`config.mk`:
```
export PLATFORM = asap7
export DESIGN_NAME = dmem_port_arbiter
export DESIGN_NICKNAME = d
export VERILOG_FILES = /design/src/rtl/dmem_port_arbiter.sv
export SDC_FILE = /design/constraint.sdc
export NUM_CORES = 1
export LEC_CHECK = 0
export BUFFER_PORTS_ARGS = -buffer_cell BUFx2_ASAP7_75t_R
export CELL_PAD_IN_SITES_DETAIL_PLACEMENT = 0
export CELL_PAD_IN_SITES_GLOBAL_PLACEMENT = 1
export CORE_UTILIZATION = 39
export CORNER = WC
export DETAILED_ROUTE_END_ITERATION = 10
export PLACE_DENSITY = 0.83
export SLEW_MARGIN = 30
export SYNTH_ARGS = -nofsm -noshare
export SYNTH_HDL_FRONTEND = slang
export SYNTH_SLANG_ARGS = --single-unit
```
`constraint.sdc`:
```
# times in ps, capacitances in fF
create_clock -name clk -period 505 [get_ports clk]
set_input_delay 50.5 -clock clk [delete_from_list [all_inputs] [get_ports clk]]
set_output_delay 50.5 -clock clk [all_outputs]
set_load 2 [all_outputs]
```
`src/rtl/dmem_port_arbiter.sv`:
```
// Round-robin arbiter and read sequencer between the LSU (A) and
// loader/debug port (B) for the single-port data memory.
// Ports: clk, reset (sync, active-high); per requester X in {a,b}:
//   x_req/x_we/x_addr/x_wdata in, x_gnt/x_rvalid/x_rdata/x_err out;
//   memory side: mem_addr/mem_wdata/mem_we out, mem_rdata in.
module dmem_port_arbiter #(
  parameter int ADDR_W = 8,
  parameter int DATA_W = 8,
  parameter int BASE   = 64,
  parameter int DEPTH  = 64
) (
  input  logic              clk,
  input  logic              reset,
  input  logic              a_req,
  input  logic              a_we,
  input  logic [ADDR_W-1:0] a_addr,
  input  logic [DATA_W-1:0] a_wdata,
  output logic              a_gnt,
  output logic              a_rvalid,
  output logic [DATA_W-1:0] a_rdata,
  output logic              a_err,
  input  logic              b_req,
  input  logic              b_we,
  input  logic [ADDR_W-1:0] b_addr,
  input  logic [DATA_W-1:0] b_wdata,
  output logic              b_gnt,
  output logic              b_rvalid,
  output logic [DATA_W-1:0] b_rdata,
  output logic              b_err,
  output logic [ADDR_W-1:0] mem_addr,
  output logic [DATA_W-1:0] mem_wdata,
  output logic              mem_we,
  input  logic [DATA_W-1:0] mem_rdata
);

  localparam logic S_IDLE    = 1'b0;
  localparam logic S_RD_WAIT = 1'b1;

  localparam logic [ADDR_W-1:0] LO = ADDR_W'(BASE);
  localparam logic [ADDR_W-1:0] HI = ADDR_W'(BASE + DEPTH - 1);

  logic              state;
  logic              last_b;
  logic              rd_own_b;
  logic [ADDR_W-1:0] rd_addr;

  logic              idle;
  logic              any_gnt;
  logic              sel_we;
  logic [ADDR_W-1:0] sel_addr;
  logic [DATA_W-1:0] sel_wdata;
  logic              legal;

  // No grants while reset is held, so memory is never written then.
  assign idle  = (state == S_IDLE) && !reset;
  // last_b=1 means B was granted last, so A wins a tie.
  assign a_gnt = idle && a_req && (!b_req || last_b);
  assign b_gnt = idle && b_req && (!a_req || !last_b);

  assign any_gnt   = a_gnt || b_gnt;
  assign sel_we    = b_gnt ? b_we    : a_we;
  assign sel_addr  = b_gnt ? b_addr  : a_addr;
  assign sel_wdata = b_gnt ? b_wdata : a_wdata;
  assign legal     = (sel_addr >= LO) && (sel_addr <= HI);

  always_comb begin
    mem_addr  = '0;
    mem_wdata = '0;
    mem_we    = 1'b0;
    if (any_gnt) begin
      mem_addr  = sel_addr;
      mem_wdata = sel_wdata;
      mem_we    = sel_we && legal;
    end else if (state == S_RD_WAIT) begin
      mem_addr  = rd_addr;
    end
  end

  always_ff @(posedge clk) begin
    if (reset) begin
      state    <= S_IDLE;
      last_b   <= 1'b1;
      rd_own_b <= 1'b0;
      rd_addr  <= '0;
      a_rvalid <= 1'b0;
      b_rvalid <= 1'b0;
      a_err    <= 1'b0;
      b_err    <= 1'b0;
      a_rdata  <= '0;
      b_rdata  <= '0;
    end else begin
      a_rvalid <= 1'b0;
      b_rvalid <= 1'b0;
      a_err    <= a_gnt && !legal;
      b_err    <= b_gnt && !legal;
      unique case (state)
        S_IDLE: begin
          if (any_gnt) begin
            last_b <= b_gnt;
            if (legal && !sel_we) begin
              state    <= S_RD_WAIT;
              rd_addr  <= sel_addr;
              rd_own_b <= b_gnt;
            end
          end
        end
        S_RD_WAIT: begin
          // Memory output is valid now for the address sampled last cycle.
          state <= S_IDLE;
          if (rd_own_b) begin
            b_rdata  <= mem_rdata;
            b_rvalid <= 1'b1;
          end else begin
            a_rdata  <= mem_rdata;
            a_rvalid <= 1'b1;
          end
        end
        default: state <= S_IDLE;
      endcase
    end
  end

endmodule

```
==> results of run 1 <==
-- registers in the layout (all words and copies together), names as in the netlist --
| name | count |
|---|---|
| b_err | 1 |
| rd_own_b | 1 |
| rd_addr | 8 |
| a_rdata | 8 |
| last_b | 1 |
| state | 1 |
| a_rvalid | 1 |
| b_rvalid | 1 |
| b_rdata | 8 |
| a_err | 1 |
-- stage by stage --
stage	std cells	hold WS (ps)	area, sq um	util [%]
2_1_floorplan	233	47.36	26.46	-
3_3_place_gp	350	81.33	32.38	48.71
3_5_place_dp	350	81.95	32.38	48.71
4_1_cts	360	12.56	33.24	50.00
5_1_grt	365	9.449	33.67	50.64
6_report	365	13.02	33.67	50.64
-- what timing repair did --
action,CTS,global route
setup buffers,1,5
gates cloned,0,0
hold endpoints to repair,1,0
pin swaps,0,1
hold buffers,1,0
gates resized for setup,2,2
endpoints found under the setup margin,14,12
-- cell type report --
cell class | instances | area, sq um
inverter | 44 | 1.954
timing repair buffer | 97 | 7.203
fill | 408 | 32.82
multi-input combinational | 125 | 13.05
clock buffer | 8 | 0.6707
sequential | 31 | 9.040
tap | 60 | 1.750
-- Yosys cell counts --
cell type  count  area, sq um
INVx1         42        1.837
BUFx2         32        2.333
DFFHQNx1      31        9.040
AO21x1        28        2.449
AND3x1        18        1.575
OA211x2       18        2.100
AND4x1        10        1.021
NAND2x1       10       0.8748
AND2x2         8       0.6998
NOR2x1         8       0.6998
AOI221x1       7        1.429
AO22x1         6       0.7873
AOI21x1        3       0.3499
OA21x2         3       0.3062
AO222x2        2       0.3499
INVx2          2       0.1166
OR3x1          2       0.1750
BUFx3          1      0.08748
NAND2x2        1       0.1458
OR2x2          1      0.08748
-- final timing paths --
path / to / slack [ps]
setup / recovery: mem_addr[2] / 29
setup reg to reg: rd_addr[7] / 115
hold / removal: b_err / 13
hold reg to reg: rd_addr[6] / 84
-- worst max-delay path, cell delays in order, from the launching register on --
cell and delay [ps]:
DFFHQNx1 88, OA211x2 72, BUFx4f 49, AND3x1 34, AO21x1 32, AO22x1 38
BUFx2 35
-- power breakdown --
| part | switching, uW | internal, uW | total [uW] |
|---|---|---|---|
| Combinational | 13.7 | 14.5 | 28.6 |
| Clock | 18.8 | 15.0 | 33.8 |
| Sequential | 1.03 | 59.4 | 60.5 |
-- kinds of logic (layout without fill, tap and decap cells) --
group,Yosys count,after routing
AOI/OAI and AO/OA,67,67
buffers and inverters,77,149
DFF,31,31
and+or+nand+nor,58,58
-- layer usage --
layer,vias to the layer above,global-route usage [%]
M6,0,0
M3,141,13.56
M2,1083,13.89
M1,914,-
M4,36,5.649
M5,0,2.377
M7,-,0
==> metrics, run 1 <==
status completed; wire per inst 1.605 microns; Port Buffer Count 84; vias after detailed routing 2174; DR pass1 iterations 3; CTS max path bufs 2; CP endpoint kind output pin; simple-gate portion of the synthesized area 19.94%; placer's final routability congestion estimate 0.5290; Setup Crit Path Kind reg2out; Root Buffer BUFx2; full die area 104.8 sq um; # setup viols final 0; Final ANT Viol Nets 0; Core ar. 66.48 sq um; Sink Count 31; combinational family with the most area after synthesis compound AO/OA/AOI/OAI gates; ant diodes 0; first-pass GRT wire length 940 microns; complex-gate fraction of the synthesized area 29.37%; Syn Std Cell Area 26.46 sq um; Worst Max-Slew Pin Slew 194.5 ps; Post-Syn Instances 233; drt drc 0; xor and xnor area share after synthesis 0%; arrival time worst endpoint 425 ps; CTS Buf Count 5; global route overflow 0; wl on M2 206 microns; total power 122.9 uW; reg2reg start last_b; startpoint types flip-flop; RSZ-0062 raised after global routing no; pre-CTS WS 73.23 ps; most common cell after layout, fill and taps aside BUFx2; DR top layer M5; vias in the first global route 2134; DR vias/cell 5.956; Hold Crit Start b_addr[7]; share of cells above drive strength 1 45.90%; Final Max Slew Viols 0; Syn-to-layout area delta 27.22%; Relative slew margins 39.23%; Final Cycle Share 94.23%; Worst Hold Depth 3; Starting Density 39.80%; num ports 85; Worst Reg2Reg Path Length in Cells 5; Core Rows 30; Synth cell types 20; htree depth 2; routed wl M4 89 microns; die width 10.24 microns; most frequent cells in the layout 100 x BUFx2, 42 x INVx1, 31 x DFFHQNx1, 28 x AO21x1; Avg Cell Area, Syn 0.1136 sq um; Yosys reg bits 31; hold crit path type in2reg; Final Net Count 350; CTS tree built; Detailed Place HPWL 448.4 microns; TNS Setup 0 ps; gr usage total 7.207%; crit path launch state; Worst-path clk slew 46 ps; Peak supply drop 0.9943 mV; fmax 2102 MHz; Final Hold Fails 0; required time worst endpoint 455 ps; skew final 6.659 ps; final worst slack 29.16 ps; Max Fanout on Critical Path 21; max-capacitance violation count 0; Synth Warn # 1; insertion delay to the later sink of the worst-skew pair 75 ps; M3 wire length 264 microns; chip height 10.24 microns; Power Dens Cells 3650 nW/um^2; Final Critical Period 475.8 ps; drt total wl 586 microns; post-synthesis adder-cell area fraction 0%; leak pwr 0.4381 uW; initial DRC count 53; Synth Net Count 279; post-synthesis sequential area ratio 34.16%; maximum number of pins on one net before global-route repair 22
Note: power is estimated with default switching activity, not from simulation.
==> run 2: changes to the inputs <==
--- a/config.mk
+++ b/config.mk
@@ -5,13 +5,14 @@
 export SDC_FILE = /design/constraint.sdc
 export NUM_CORES = 1
 export LEC_CHECK = 0
+export ABC_AREA = 1
 export BUFFER_PORTS_ARGS = -buffer_cell BUFx2_ASAP7_75t_R
 export CELL_PAD_IN_SITES_DETAIL_PLACEMENT = 0
 export CELL_PAD_IN_SITES_GLOBAL_PLACEMENT = 1
-export CORE_UTILIZATION = 39
+export CORE_UTILIZATION = 40
 export CORNER = WC
 export DETAILED_ROUTE_END_ITERATION = 10
-export PLACE_DENSITY = 0.83
+export PLACE_DENSITY = 0.84
 export SLEW_MARGIN = 30
 export SYNTH_ARGS = -nofsm -noshare
 export SYNTH_HDL_FRONTEND = slang
==> metrics, run 2 <==
status completed (unchanged); Relative slew margins 64.44% (was 39.23%); # setup viols final 0 (unchanged); combinational share of power 24.8% (was 23.3%); insertion delay to the later sink of the worst-skew pair 78 ps (was 75 ps); routed wl M4 64 microns (was 89 microns); startpoint types flip-flop (unchanged); prevailing post-synth register cell DFFHQNx1 (unchanged); htree depth 2 (unchanged); xor and xnor area share after synthesis 0% (unchanged); Synth Net Count 273 (was 279); Clock Power Share 29.0% (was 27.5%); Yosys top cell by area DFFHQNx1 (unchanged); Final Hold Fails 0 (unchanged); Net Switching 39.18 uW (was 33.58 uW); most frequent cells in the layout 103 x BUFx2, 46 x INVx1, 31 x DFFHQNx1, 25 x OAI21x1, 25 x NAND2x1 (was 100 x BUFx2, 42 x INVx1, 31 x DFFHQNx1, 28 x AO21x1); drt drc 0 (unchanged); M4 GRT Util 3.548% (was 5.649%); Worst Max-Slew Pin Slew 113.8 ps (was 194.5 ps); maximum number of pins on one net before global-route repair 24 (was 22); Peak supply drop 0.8615 mV (was 0.9943 mV); Root Buffer BUFx2 (unchanged); Syn Std Cell Area 26.84 sq um (was 26.46 sq um); placer's final routability congestion estimate 0.5022 (was 0.5290); most common cell in the netlist INVx1 (unchanged); wl on M2 208 microns (was 206 microns); drt total wl 539 microns (was 586 microns); grt M3 use 11.70% (was 13.56%); Hold WS 14.77 ps (was 13.02 ps); wire per inst 1.461 microns (was 1.605 microns); Setup Crit Path Kind reg2out (unchanged); M3 wire length 225 microns (was 264 microns); Power Dens Cells 3704 nW/um^2 (was 3650 nW/um^2); most common cell after layout, fill and taps aside BUFx2 (unchanged); DR pass1 iterations 3 (unchanged); first-pass GRT wire length 863 microns (was 940 microns); vias in the first global route 2032 (was 2134); gr usage total 6.511% (was 7.207%); largest registers a_rdata (8), b_rdata (8), rd_addr (8) (unchanged); num ports 85 (unchanged); arrival time worst endpoint 429 ps (was 425 ps); full die area 103.9 sq um (was 104.8 sq um); Final Net Count 354 (was 350); Syn-to-layout area delta 29.71% (was 27.22%); post-synthesis sequential area ratio 33.68% (was 34.16%); top-area cell type share of the netlist area 33.68% (was 34.16%); Core ar. 66.05 sq um (was 66.48 sq um); Final Cycle Share 94.98% (was 94.23%); skew final 7.659 ps (was 6.659 ps); Worst-path clk slew 53 ps (was 46 ps); Max Fanout on Critical Path 23 (was 21); Final ANT Viol Nets 0 (unchanged); Avg Cell Area, Syn 0.1182 sq um (was 0.1136 sq um); fin util 52.72% (was 50.64%); complex-gate fraction of the synthesized area 32.48% (was 29.37%); Starting Density 40.64% (was 39.80%); CTS max path bufs 2 (unchanged); hold crit path type in2reg (unchanged); Final Critical Period 479.6 ps (was 475.8 ps); leak pwr 0.4422 uW (was 0.4381 uW); Global Route M2 Usage 14.05% (was 13.89%); Top Usage Layer GRT M2 (unchanged); TNS Setup 0 ps (unchanged); CTS Buf Count 5 (unchanged); chip height 10.19 microns (was 10.24 microns); Reg power frac 46.2% (was 49.2%); Final Max Slew Viols 0 (unchanged); Port Buffer Count 84 (unchanged); die width 10.19 microns (was 10.24 microns); global route overflow 0 (unchanged); combinational family with the most area after synthesis compound AO/OA/AOI/OAI gates (unchanged); DR vias/cell 5.680 (was 5.956); required time worst endpoint 455 ps (about the same); Post-Syn Instances 227 (was 233); Pint 89.34 uW (was 88.84 uW); CTS tree built (unchanged); Synth Warn # 1 (unchanged); share of cells above drive strength 1 46.93% (was 45.90%); post-synthesis async set-or-reset flop share 0% (unchanged); max-capacitance violation count 0 (unchanged); Synth cell types 20 (unchanged); Yosys reg bits 31 (unchanged); simple-gate portion of the synthesized area 18.85% (was 19.94%); CP endpoint kind output pin (unchanged); post-synthesis adder-cell area fraction 0% (unchanged); Detailed Place HPWL 421.7 microns (was 448.4 microns); Sw Share 30.38% (was 27.33%); top post-synthesis cells by count 46 x INVx1, 31 x DFFHQNx1, 25 x NAND2x1, 25 x OAI21x1, 22 x BUFx2 (was 42 x INVx1, 32 x BUFx2, 31 x DFFHQNx1, 28 x AO21x1); ant diodes 0 (unchanged); initial DRC count 33 (was 53); Core Rows 30 (unchanged); Sink Count 31 (unchanged); fmax 2085 MHz (was 2102 MHz); vias after detailed routing 2096 (was 2174); synth top area cells DFFHQNx1 34%, OAI21x1 11%, NAND2x1 8.1% (was DFFHQNx1 34%, AO21x1 9.3%, BUFx2 8.8%); RSZ-0062 raised after global routing no (unchanged)
## run 2: metrics by stage
stage	std cells	instance area (sq um)	power, uW	setup slack (ps)
floorplan	227	26.84	82.97	102.6
global placement	351	33.23	92.75	27.91
detailed placement	351	33.23	92.90	22.57
CTS	364	34.37	128.9	0.6711
global route	369	34.82	133.0	5.912
finish	369	34.82	129.0	25.36
## run 2: logic make-up after synthesis
logic type      count (synthesis)
compound gates                 77
buf+inv                        73
simple gates                   46
flops                          31
## run 2: per-layer routing
metal  vias up  share of wire, %
M1         880                 -
M2        1045                39
M3         121                42
M4          50                12
M5           0               7.4
M6           0                 0
M7           -                 0
## run 2: path summary, 6_finish.rpt
| path | start | to | slack, ps | cells past startpoint |
|---|---|---|---|---|
| setup / recovery | state | mem_addr[0] | 25 | 7 |
| hold / removal | mem_rdata[6] | b_rdata[6] | 15 | 2 |
| setup reg to reg | last_b | rd_addr[7] | 94 | 8 |
| hold reg to reg | rd_addr[6] | rd_addr[6] | 84 | 1 |
## run 2: critical path, stage by stage (launching register included)
cell,delay (ps)
DFFHQNx1,103
NAND2x2,44
NOR2x2,24
BUFx10,48
NAND2x1,26
OAI21x1,25
AO22x1,44
BUFx2,34
## run 2: final cells by class
cell class | count | area (sq um)
clock inverter | 2 | 0.1750
timing repair buffer | 99 | 7.348
fill | 382 | 31.23
tap | 60 | 1.750
clock buffer | 6 | 0.5686
sequential | 31 | 9.040
inverter | 48 | 2.158
multi-input combinational | 123 | 13.78
## run 2: power groups by stage
stage          logic (uW)  registers [uW]  clock network [uW]
2_1_floorplan        20.9            62.1                   0
3_3_place_gp         30.6            62.2                   0
3_5_place_dp         30.8            62.1                   0
4_1_cts              31.5            59.6                37.8
5_1_grt              33.7            59.7                39.6
6_report             32.0            59.6                37.4
## run 2: timing repair
item                       in CTS  in global routing
hold buffers                    0                  0
setup buffers                   5                  5
setup endpoints to repair      17                  8
resized for setup               1                  3
pin swaps                       3                  3
